$ cat config.mk
export PLATFORM = asap7
export DESIGN_NAME = ac_out_flat
export DESIGN_NICKNAME = d
export VERILOG_FILES = /design/src/rtl/ac_out_pkg.sv /design/src/rtl/ac_out_if.sv /design/src/rtl/ac_out.sv /design/src/flat_wrapper.sv
export SDC_FILE = /design/constraint.sdc
export NUM_CORES = 1
export LEC_CHECK = 0
export BUFFER_PORTS_ARGS = -buffer_cell BUFx2_ASAP7_75t_R
export CAP_MARGIN = 0
export CORE_AREA = 1 1 5.1 5.3
export CORNER = BC
export DETAILED_ROUTE_END_ITERATION = 12
export DIE_AREA = 0 0 6.1 6.3
export PLACE_DENSITY = 0.67
export SLEW_MARGIN = 20
export SYNTH_ARGS = -nofsm -noshare
export SYNTH_HDL_FRONTEND = slang
export SYNTH_SLANG_ARGS = --single-unit
$ cat constraint.sdc
# times in ps, capacitances in fF
create_clock -name clk -period 80 [get_ports clk]
set_input_delay 16 -clock clk [delete_from_list [all_inputs] [get_ports clk]]
set_output_delay 16 -clock clk [all_outputs]
set_load 3 [all_outputs]
$ cat src/rtl/ac_out_pkg.sv
// Shared constants for the accumulator output port.
// Widths and reset value live here so the interface and the register agree.
package ac_out_pkg;

  localparam int DATA_W = 8;

  typedef logic [DATA_W-1:0] data_t;

  localparam data_t DATA_RST_VAL = '0;

endpackage : ac_out_pkg

$ cat src/rtl/ac_out_if.sv
// Bus between the accumulator datapath (master) and the output holding register (slave).
// The master offers a candidate value on newData and qualifies it with accept.
interface ac_out_if
  import ac_out_pkg::*;
#(
  parameter int WIDTH = DATA_W
);

  logic [WIDTH-1:0] newData;
  logic             accept;
  logic [WIDTH-1:0] data;
  logic             valid;
  logic             updated;

  modport master (
    output newData,
    output accept,
    input  data,
    input  valid,
    input  updated
  );

  modport slave (
    input  newData,
    input  accept,
    output data,
    output valid,
    output updated
  );

endinterface : ac_out_if

$ cat src/rtl/ac_out.sv
// Accumulator output port: a load-enabled holding register that captures newData on accept.
// valid marks that something has been loaded since reset; updated pulses for the cycle after a load.
module ac_out
  import ac_out_pkg::*;
#(
  parameter int               WIDTH   = DATA_W,
  parameter logic [WIDTH-1:0] RST_VAL = WIDTH'(DATA_RST_VAL)
) (
  input  logic        clk,
  input  logic        rst,
  ac_out_if.slave     bus
);

  logic [WIDTH-1:0] data_reg;
  logic [WIDTH-1:0] data_next;
  logic             valid_reg;
  logic             valid_next;
  logic             updated_reg;
  logic             updated_next;

  // A load of the value already held still counts as a load.
  always_comb begin
    data_next    = data_reg;
    valid_next   = valid_reg;
    updated_next = 1'b0;
    if (bus.accept) begin
      data_next    = bus.newData;
      valid_next   = 1'b1;
      updated_next = 1'b1;
    end
  end

  // Reset dominates accept on the same edge.
  always_ff @(posedge clk) begin
    if (rst) begin
      data_reg    <= RST_VAL;
      valid_reg   <= 1'b0;
      updated_reg <= 1'b0;
    end else begin
      data_reg    <= data_next;
      valid_reg   <= valid_next;
      updated_reg <= updated_next;
    end
  end

  assign bus.data    = data_reg;
  assign bus.valid   = valid_reg;
  assign bus.updated = updated_reg;

`ifndef SYNTHESIS
  logic past_ok_reg;

  always_ff @(posedge clk) begin
    if (rst) past_ok_reg <= 1'b1;
  end

  a_updated_implies_valid : assert property (
    @(posedge clk) disable iff (rst) bus.updated |-> bus.valid
  );

  a_hold_when_idle : assert property (
    @(posedge clk) disable iff (rst)
      (past_ok_reg && !$past(rst) && !$past(bus.accept)) |-> $stable(bus.data)
  );

  a_accept_known : assert property (
    @(posedge clk) !rst |-> !$isunknown(bus.accept)
  );
`endif

endmodule : ac_out

$ cat src/flat_wrapper.sv
// flat-port wrapper written by rule: the top's interface ports become plain ports
module ac_out_flat import ac_out_pkg::*;
#(
  parameter int               WIDTH   = DATA_W,
  parameter logic [WIDTH-1:0] RST_VAL = WIDTH'(DATA_RST_VAL)
)
  (clk, rst, bus_newData, bus_accept, bus_data, bus_valid, bus_updated);
  ac_out_if #(.WIDTH(WIDTH)) bus_i ();
  input  logic clk;
  input  logic rst;
  input wire logic [$bits(bus_i.newData)-1:0] bus_newData;
  input wire logic [$bits(bus_i.accept)-1:0] bus_accept;
  output wire logic [$bits(bus_i.data)-1:0] bus_data;
  output wire logic [$bits(bus_i.valid)-1:0] bus_valid;
  output wire logic [$bits(bus_i.updated)-1:0] bus_updated;
  assign bus_i.newData = bus_newData;
  assign bus_i.accept = bus_accept;
  assign bus_data = bus_i.data;
  assign bus_valid = bus_i.valid;
  assign bus_updated = bus_i.updated;
  ac_out #(.WIDTH(WIDTH), .RST_VAL(RST_VAL)) u_core (.clk(clk), .rst(rst), .bus(bus_i));
endmodule
==> flow_metrics.env, run 1 <==
export IMPL_outcome="finished, violations left"
export IMPL_violations="setup timing"
export IMPL_skew_ps=0
export IMPL_vias_per_cell=4.08
export IMPL_final_nets=93
export IMPL_wire_per_inst_microns=0.927
export IMPL_wl_m3_microns=40
export IMPL_synth_top_area_cell="DFFHQNx1"
export IMPL_hold_path_class="in2reg"
export IMPL_cts_hold_fix_buffers=0
export IMPL_wl_m4_microns=14
export IMPL_ios=21
export IMPL_worst_slew_pin_slew_ps=54.9
export IMPL_root_buffer="BUFx2"
export IMPL_power_leakage_nw=5.98
export IMPL_share_comb_of_total_power_pct=22.5
export IMPL_routed_wl_microns=102
export IMPL_grt_overflow=0
export IMPL_arrival_ps=91
export IMPL_stdcell_area_sq_um=9.37
export IMPL_yosysWarnings=1
export IMPL_gp_congestion=0.457
export IMPL_syn_nets=60
export IMPL_finalCriticalPeriod_ps=107
export IMPL_synth_area_leaders="DFFHQNx1 (48%), OA21x2 (15%), AND2x2 (13%)"
export IMPL_endpoint="bus_data[2]"
export IMPL_p_int_uw=304
export IMPL_maxCapViolCount=0
export IMPL_critPathRequiredTime_ps=64
export IMPL_slew_limit_headroom_pct=82.8
export IMPL_dp_hpwl_microns=73.3
export IMPL_htree_levels=1
export IMPL_synthDistinctLibCells=6
export IMPL_r2r_end="u_core.bus.valid"
export IMPL_start_kind="register"
export IMPL_seqPwrFrac_pct=50.4
export IMPL_n_antenna_cell=0
export IMPL_netlist_instances=49
export IMPL_grt_pass1_wl_microns=176
export IMPL_clkPwrFrac_pct=27.1
export IMPL_switchingPower_uw=102
export IMPL_hold_violations=0
export IMPL_syn_area_sq_um=6.09
export IMPL_fin_cells=110
export IMPL_cp_end_kind="primary output"
export IMPL_area_delta_synth_final_pct=53.8
export IMPL_rsz0062_at_grt="yes"
export IMPL_io_buffers=20
export IMPL_die_x_microns=6.10
export IMPL_grt_usage_pct=3.80
export IMPL_setup_viol=19
export IMPL_dr_pass1_iters=2
export IMPL_synth_ff_latch_count=10
export IMPL_crit_start="u_core.bus.data[2]"
export IMPL_ctsLongestPathBuffers=2
export IMPL_grt_pass1_vias=465
export IMPL_path_clk_slew_ps=13
export IMPL_drt_initial_drc_count=3
export IMPL_clk_latency_ps=28
export IMPL_power_density_nw_per_um2=43200
export IMPL_synth_top_cell_area_share_pct=47.8
export IMPL_drc=0
export IMPL_wl_m2_microns=37
export IMPL_finalSetupTns_ps=-286
export IMPL_r2r_start="u_core.bus.valid"
export IMPL_fin_ws_ps=-27.2
export IMPL_grt_max_degree=19
export IMPL_power_uw=405
export IMPL_critPathMaxFanout=2
export IMPL_largest_reg_flops=8
export IMPL_core_area_sq_um=16.4
export IMPL_r2r_cells=4
export IMPL_place_ws_ps=-20.7
export IMPL_numCtsBuffers=3
export IMPL_synth_avg_cell_area_sq_um=0.124
export IMPL_peakVddDrop_mv=9.61
export IMPL_cts_tree="done"
export IMPL_postRouteAntennaNets=0
export IMPL_yosysSeqAreaShare_pct=47.8
export IMPL_die_h_microns=6.30
export IMPL_start_util_pct=37.2
export IMPL_timing_fmax_ghz=9.33
export IMPL_swShare_pct=25.1
export IMPL_place_area_sq_um=8.14
export IMPL_final_period_utilization_pct=134
export IMPL_drive_above_1_share_pct=63.7
export IMPL_reg2reg_slack_ps=-8
export IMPL_std_cell_rows=15
export IMPL_critPathKind="reg2out"
export IMPL_cts_sinks=10
export IMPL_dp_cells=97
export IMPL_vias=449
export IMPL_die_area_sq_um=38.4
export IMPL_finalCoreUtilization_pct=57.2
export IMPL_holdWs_ps=13.5
export IMPL_report_final_slew_viol_count=0
-- layout by cell type, fill, tap and decap left out --
| cell type | synthesis | layout |
|---|---|---|
| INVx1 | 11 | 11 |
| OA21x2 | 9 | 9 |
| BUFx3 | 0 | 20 |
| DFFHQNx1 | 10 | 10 |
| AND2x2 | 9 | 9 |
| BUFx2 | 0 | 13 |
| NOR2x1 | 8 | 8 |
-- final cells by class --
cell class	instances	area [sq um]
clock buffer	3	0.219
fill	93	7.03
inverter	11	0.481
multi-input combinational	26	2.41
sequential	10	2.92
tap	30	0.875
timing repair buffer	30	2.48
-- worst min-delay path by stage --
| stage | startpoint | endpoint | slack [ps] | cells past startpoint |
|---|---|---|---|---|
| 2_1_floorplan | bus_newData[0] | u_core.bus.data[0] | 33 | 2 |
| 3_3_place_gp | bus_newData[0] | u_core.bus.data[0] | 45 | 3 |
| 3_5_place_dp | bus_newData[0] | u_core.bus.data[0] | 45 | 3 |
| 4_1_cts | bus_newData[3] | u_core.bus.data[3] | 14 | 3 |
| 5_1_grt | bus_newData[4] | u_core.bus.data[4] | 13 | 3 |
| 6_report | bus_newData[4] | u_core.bus.data[4] | 14 | 3 |
-- power groups by stage --
stage               logic (mW)  clock network, mW  registers, mW
global placement        0.0695                  0          0.211
floorplan               0.0554                  0          0.211
CTS                     0.0899              0.112          0.204
global route            0.0953              0.118          0.205
detailed placement      0.0699                  0          0.211
finish                  0.0913              0.110          0.204
-- cell usage after synthesis --
| master | number |
|---|---|
| NOR2x1 | 8 |
| INVx1 | 11 |
| DFFHQNx1 | 10 |
| BUFx6f | 2 |
| AND2x2 | 9 |
| OA21x2 | 9 |
-- cells by family (layout without fill, tap and decap cells) --
| logic type | Yosys count | in the layout | synth area share, % |
|---|---|---|---|
| AO/OA/AOI/OAI | 9 | 9 | 15.1 |
| buffers and inverters | 13 | 44 | 12.7 |
| flip-flops | 10 | 10 | 47.8 |
| AND/OR/NAND/NOR | 17 | 17 | 24.4 |
-- per-layer routing --
| metal | GRT usage, % | vias up | part of all wire (%) |
|---|---|---|---|
| M2 | 7.14 | 212 | 36 |
| M7 | 0 | - | 0 |
| M1 | - | 205 | - |
| M6 | 0 | 0 | 0 |
| M3 | 5.70 | 23 | 39 |
| M4 | 2.87 | 9 | 14 |
| M5 | 3.59 | 0 | 8.8 |
-- worst max-delay path: stages, from the launching register on --
cell and delay [ps]:
DFFHQNx1 40, INVx1 7, BUFx3 15
-- timing repair --
action,in CTS,in global routing
pin swaps,1,1
gates resized for setup,10,0
setup endpoints to repair,10,18
setup buffers,9,1
Note: power is estimated with default switching activity, not from simulation.
==> run 2: changes to the inputs <==
--- a/config.mk
+++ b/config.mk
@@ -7,11 +7,12 @@
 export LEC_CHECK = 0
 export BUFFER_PORTS_ARGS = -buffer_cell BUFx2_ASAP7_75t_R
 export CAP_MARGIN = 0
-export CORE_AREA = 1 1 5.1 5.3
+export CORE_AREA = 0.8 0.8 4.9 5.1
 export CORNER = BC
 export DETAILED_ROUTE_END_ITERATION = 12
-export DIE_AREA = 0 0 6.1 6.3
+export DIE_AREA = 0 0 5.7 5.9
 export PLACE_DENSITY = 0.67
+export SKIP_CTS_REPAIR_TIMING = 1
 export SLEW_MARGIN = 20
 export SYNTH_ARGS = -nofsm -noshare
 export SYNTH_HDL_FRONTEND = slang
==> run 2 against run 1 <==
Compared with the run above:
- the flow still finishes with violations (setup timing)
- core utilization shrank 1.6 points
- power down 1.2%
- highest routed layer unchanged
- via count decreased by 2.4%
- first-iteration DRC count decreased by 67%
- final area down 2.8%
- wire length shrank 9.8%
- register-to-register slack better by 5 ps
- die area down 12%
- clock-buffer cell count stayed put
- fmax is 2.3% lower
- combinational power fell by 6.0%
- sequential power about the same
==> flow_metrics.env, run 2 (synthesized netlist as in run 1, its figures left out) <==
export IMPL_p_int_uw=300
export IMPL_die_x_microns=5.70
export IMPL_place_area_sq_um=8.14
export IMPL_path_cells="INVx1 > BUFx3"
export IMPL_fin_ws_ps=-29.7
export IMPL_critPathTopFamily="flip-flops"
export IMPL_area_delta_synth_final_pct=49.5
export IMPL_grt_overflow=0
export IMPL_postRouteAntennaNets=0
export IMPL_grt_pass1_vias=423
export IMPL_final_nets=90
export IMPL_num_fill_cells=103
export IMPL_crit_start="u_core.bus.data[0]"
export IMPL_seqPwrFrac_pct=51.1
export IMPL_outcome="finished, violations left"
export IMPL_ios=21
export IMPL_grt_pass1_wl_microns=155
export IMPL_grt_max_degree=19
export IMPL_root_buffer="BUFx2"
export IMPL_largest_reg_flops=8
export IMPL_r2r_end="u_core.bus.data[7]"
export IMPL_share_comb_of_total_power_pct=21.4
export IMPL_power_uw=401
export IMPL_die_h_microns=5.90
export IMPL_slew_limit_headroom_pct=83.4
export IMPL_rsz0062_at_grt="yes"
export IMPL_path_clk_slew_ps=13
export IMPL_endpoint="bus_data[0]"
export IMPL_clkPwrFrac_pct=27.5
export IMPL_power_leakage_nw=5.69
export IMPL_drive_above_1_share_pct=62.3
export IMPL_vias=438
export IMPL_finalCriticalPeriod_ps=110
export IMPL_min_from="bus_newData[0]"
export IMPL_crit_path_top_delay_cell="DFFHQNx1"
export IMPL_io_buffers=20
export IMPL_cp_end_kind="primary output"
export IMPL_r2r_start="u_core.bus.data[7]"
export IMPL_swShare_pct=25.2
export IMPL_ctsLongestPathBuffers=2
export IMPL_critPathKind="reg2out"
export IMPL_core_area_sq_um=16.4
export IMPL_cts_sinks=10
export IMPL_stdcell_area_sq_um=9.11
export IMPL_r2r_cells=3
export IMPL_hold_path_class="in2reg"
export IMPL_maxCapViolCount=0
export IMPL_final_common_cell="BUFx3"
export IMPL_wire_per_inst_microns=0.860
export IMPL_multiInputGateArea_sq_um=2.41
export IMPL_htree_levels=1
export IMPL_gp_congestion=0.458
export IMPL_violations="setup timing"
export IMPL_power_density_nw_per_um2=44000
export IMPL_start_util_pct=37.2
export IMPL_finalCoreUtilization_pct=55.6
export IMPL_numCtsBuffers=3
export IMPL_die_area_sq_um=33.6
export IMPL_timing_fmax_ghz=9.11
export IMPL_switchingPower_uw=101
export IMPL_peakVddDrop_mv=8.97
export IMPL_crit_buf_inv=2
export IMPL_skew_ps=0
export IMPL_final_period_utilization_pct=137
export IMPL_n_antenna_cell=0
export IMPL_start_kind="register"
export IMPL_final_cell_mix="BUFx3 (17), BUFx2 (13), INVx1 (11), DFFHQNx1 (10)"
export IMPL_finalSetupTns_ps=-277
export IMPL_regArea_sq_um=2.92
export IMPL_clk_latency_ps=28
export IMPL_critPathRequiredTime_ps=64
export IMPL_std_cell_rows=15
export IMPL_routed_wl_microns=92
export IMPL_cts_tree="done"
export IMPL_vias_per_cell=4.09
export IMPL_setup_viol=16
export IMPL_arrival_ps=94
export IMPL_reg2reg_slack_ps=-3
export IMPL_path_depth=2
export IMPL_grt_usage_pct=3.89
export IMPL_report_final_slew_viol_count=0
export IMPL_place_ws_ps=-20.3
export IMPL_dr_pass1_iters=2
export IMPL_drc=0
export IMPL_critPathMaxStageDelay_ps=41
export IMPL_worst_slew_pin_slew_ps=53.2
export IMPL_critPathMaxFanout=2
export IMPL_hold_violations=0
export IMPL_drt_initial_drc_count=1
==> run 2: changes by cell type in the layout (fill, tap and decap cells not counted) <==
cell,delta
BUFx3,-3
==> run 2: how the worst min path moves through the flow <==
stage	cells after the start	end	slack, ps
3_5_place_dp	3	u_core.bus.data[0]	45
5_1_grt	3	u_core.bus.data[5]	12
2_1_floorplan	2	u_core.bus.data[0]	33
4_1_cts	3	u_core.bus.data[0]	13
3_3_place_gp	3	u_core.bus.data[0]	45
6_report	3	u_core.bus.data[0]	13
==> run 2: power groups by stage <==
stage	clock network [mW]	logic, mW	registers, mW
2_1_floorplan	0	0.0554	0.211
3_3_place_gp	0	0.0694	0.211
3_5_place_dp	0	0.0697	0.211
4_1_cts	0.112	0.0699	0.206
5_1_grt	0.119	0.0898	0.205
6_report	0.110	0.0858	0.205
==> run 2: tightest hold or removal path, delay by kind of cell <==
kind	cells	cell delay, ps
simple gates	1	12
compound gates	1	15
buf+inv	1	10
==> run 2: area by class of cell <==
class,count,area share (%)
Clock buffer,3,2.40
Inverter,11,5.28
Multi-Input combinational cell,26,26.4
Sequential cell,10,32.0
Tap cell,30,9.60
Timing Repair Buffer,27,24.3
==> run 2: stage by stage <==
step / hold WS, ps / std cells
after floorplan: 33.1 / 49
after global routing: 12.4 / 107
after CTS: 12.8 / 100
after global placement: 44.9 / 97
after detailed placement: 44.9 / 97
final: 13.4 / 107
==> run 2: layer usage <==
metal  GRT usage [%]  vias to the layer above  routed length, microns
M7                 0                        -                       0
M2              7.68                      202                      43
M3              5.42                       26                      30
M6                 0                        0                       0
M5              5.26                        0                      11
M1                 -                      199                       -
M4              1.48                       11                       6
==> run 3: changes to the inputs <==
--- a/config.mk
+++ b/config.mk
@@ -11,6 +11,7 @@
 export CORNER = BC
 export DETAILED_ROUTE_END_ITERATION = 12
 export DIE_AREA = 0 0 5.7 5.9
+export HOLD_SLACK_MARGIN = 15.0
 export PLACE_DENSITY = 0.67
 export SKIP_CTS_REPAIR_TIMING = 1
 export SLEW_MARGIN = 20
==> constraint.sdc (replaced) <==
# times in ps, capacitances in fF
create_clock -name clk -period 80 [get_ports clk]
set_input_delay 4 -clock clk [delete_from_list [all_inputs] [get_ports clk]]
set_output_delay 4 -clock clk [all_outputs]
set_load 3 [all_outputs]
==> run 3 against run 2 <==
Compared with the run above:
- the flow still finishes with violations (setup timing)
- worst hold slack better by 8.6 ps
- core utilization is 8.0 points higher
- fmax grew 13%
- critical endpoint is now bus_data[4]
- critical path type unchanged
==> flow_metrics.env, run 3 (synthesized netlist as in run 1, its figures left out) <==
export IMPL_die_h_microns=5.90
export IMPL_groute_layer_m2_usage_pct=6.51
export IMPL_die_area_sq_um=33.6
export IMPL_outcome="finished, violations left"
export IMPL_n_antenna_cell=0
export IMPL_path_clk_slew_ps=13
export IMPL_worst_slew_pin_slew_ps=53.4
export IMPL_die_x_microns=5.70
export IMPL_drive_above_1_share_pct=69.5
export IMPL_core_area_sq_um=16.4
export IMPL_dp_cells=97
export IMPL_final_common_cell="BUFx2"
export IMPL_violations="setup timing"
export IMPL_final_cell_mix="BUFx2 (31), BUFx3 (17), INVx1 (11), DFFHQNx1 (10)"
export IMPL_maxCapViolCount=0
export IMPL_io_buffers=20
export IMPL_clk_latency_ps=28
export IMPL_skew_ps=0
export IMPL_setup_viol=16
export IMPL_root_buffer="BUFx2"
export IMPL_arrival_ps=93
export IMPL_report_final_slew_viol_count=0
export IMPL_grt_use_m3_pct=6.51
export IMPL_wl_m3_microns=49
export IMPL_vias=514
export IMPL_cts_tree="done"
export IMPL_hold_violations=0
export IMPL_grt_busiest_layer="M3"
export IMPL_drc=0
export IMPL_gp_congestion=0.460
export IMPL_wl_m4_microns=7
export IMPL_finalSetupTns_ps=-155
export IMPL_postRouteAntennaNets=0
export IMPL_fin_cells=125
export IMPL_htree_levels=1
export IMPL_stdcell_area_sq_um=10.4
export IMPL_grt_max_degree=19
export IMPL_place_ws_ps=-8.68
export IMPL_routed_wl_microns=106
export IMPL_peakVddDrop_mv=11.4
export IMPL_cts_sinks=10
export IMPL_power_leakage_nw=6.47
export IMPL_ctsLongestPathBuffers=2
export IMPL_vias_per_cell=4.11
export IMPL_rsz0062_at_grt="yes"
export IMPL_final_period_utilization_pct=121
export IMPL_critPathRequiredTime_ps=76
export IMPL_fin_ws_ps=-16.8
export IMPL_holdWs_ps=22.0
export IMPL_finalCoreUtilization_pct=63.6
export IMPL_std_cell_rows=15
export IMPL_wl_m2_microns=41
export IMPL_dr_pass1_iters=2
export IMPL_area_delta_synth_final_pct=71.1
export IMPL_final_nets=108
export IMPL_start_util_pct=37.2
export IMPL_dp_hpwl_microns=70.9
export IMPL_m4_usage_pct=2.46
export IMPL_grt_pass1_wl_microns=152
export IMPL_ios=21
export IMPL_wire_per_inst_microns=0.848
export IMPL_cp_end_kind="primary output"
export IMPL_largest_reg_flops=8
export IMPL_grt_usage_pct=3.68
export IMPL_numCtsBuffers=3
export IMPL_place_area_sq_um=8.14
export IMPL_critPathKind="reg2out"
export IMPL_hold_path_class="in2reg"
export IMPL_grt_overflow=0
export IMPL_critPathMaxFanout=2
export IMPL_timing_fmax_ghz=10.3
export IMPL_finalCriticalPeriod_ps=96.8
export IMPL_start_kind="register"
export IMPL_drt_initial_drc_count=7
export IMPL_slew_limit_headroom_pct=83.3
export IMPL_power_uw=420
export IMPL_power_density_nw_per_um2=40300
export IMPL_grt_pass1_vias=443
run 3: layer usage:
layer / up-vias / share of wire, %
M4: 15 / 6.6
M2: 237 / 39
M5: 0 / 5.7
M3: 27 / 46
M1: 235 / -
M6: 0 / 0
M7: - / 0
run 3: cell type report:
class | count | area, sq um
multi-input cells | 26 | 2.41
repair buffers | 45 | 3.53
fillers | 96 | 5.98
well taps | 30 | 0.875
flip-flops and latches | 10 | 2.92
inverters | 11 | 0.481
clock buffers | 3 | 0.219
run 3: where the power goes:
part	switching [mW]	internal, mW
Sequential	0.00558	0.199
Clock	0.0592	0.0505
Combinational	0.0407	0.0646
Total	0.105	0.314
run 3: worst paths after layout:
kind | slack, ps | start | cells after the start | endpoint
hold / removal | 22 | rst | 4 | u_core.bus.valid
setup / recovery | -17 | u_core.bus.data[4] | 2 | bus_data[4]
setup reg to reg | -4 | u_core.bus.data[5] | 3 | u_core.bus.data[5]
hold reg to reg | 49 | u_core.bus.data[6] | 2 | u_core.bus.data[6]
run 3: worst max-delay path: stages (launching register included):
cell and delay [ps]:
DFFHQNx1 40, INVx1 9, BUFx3 15
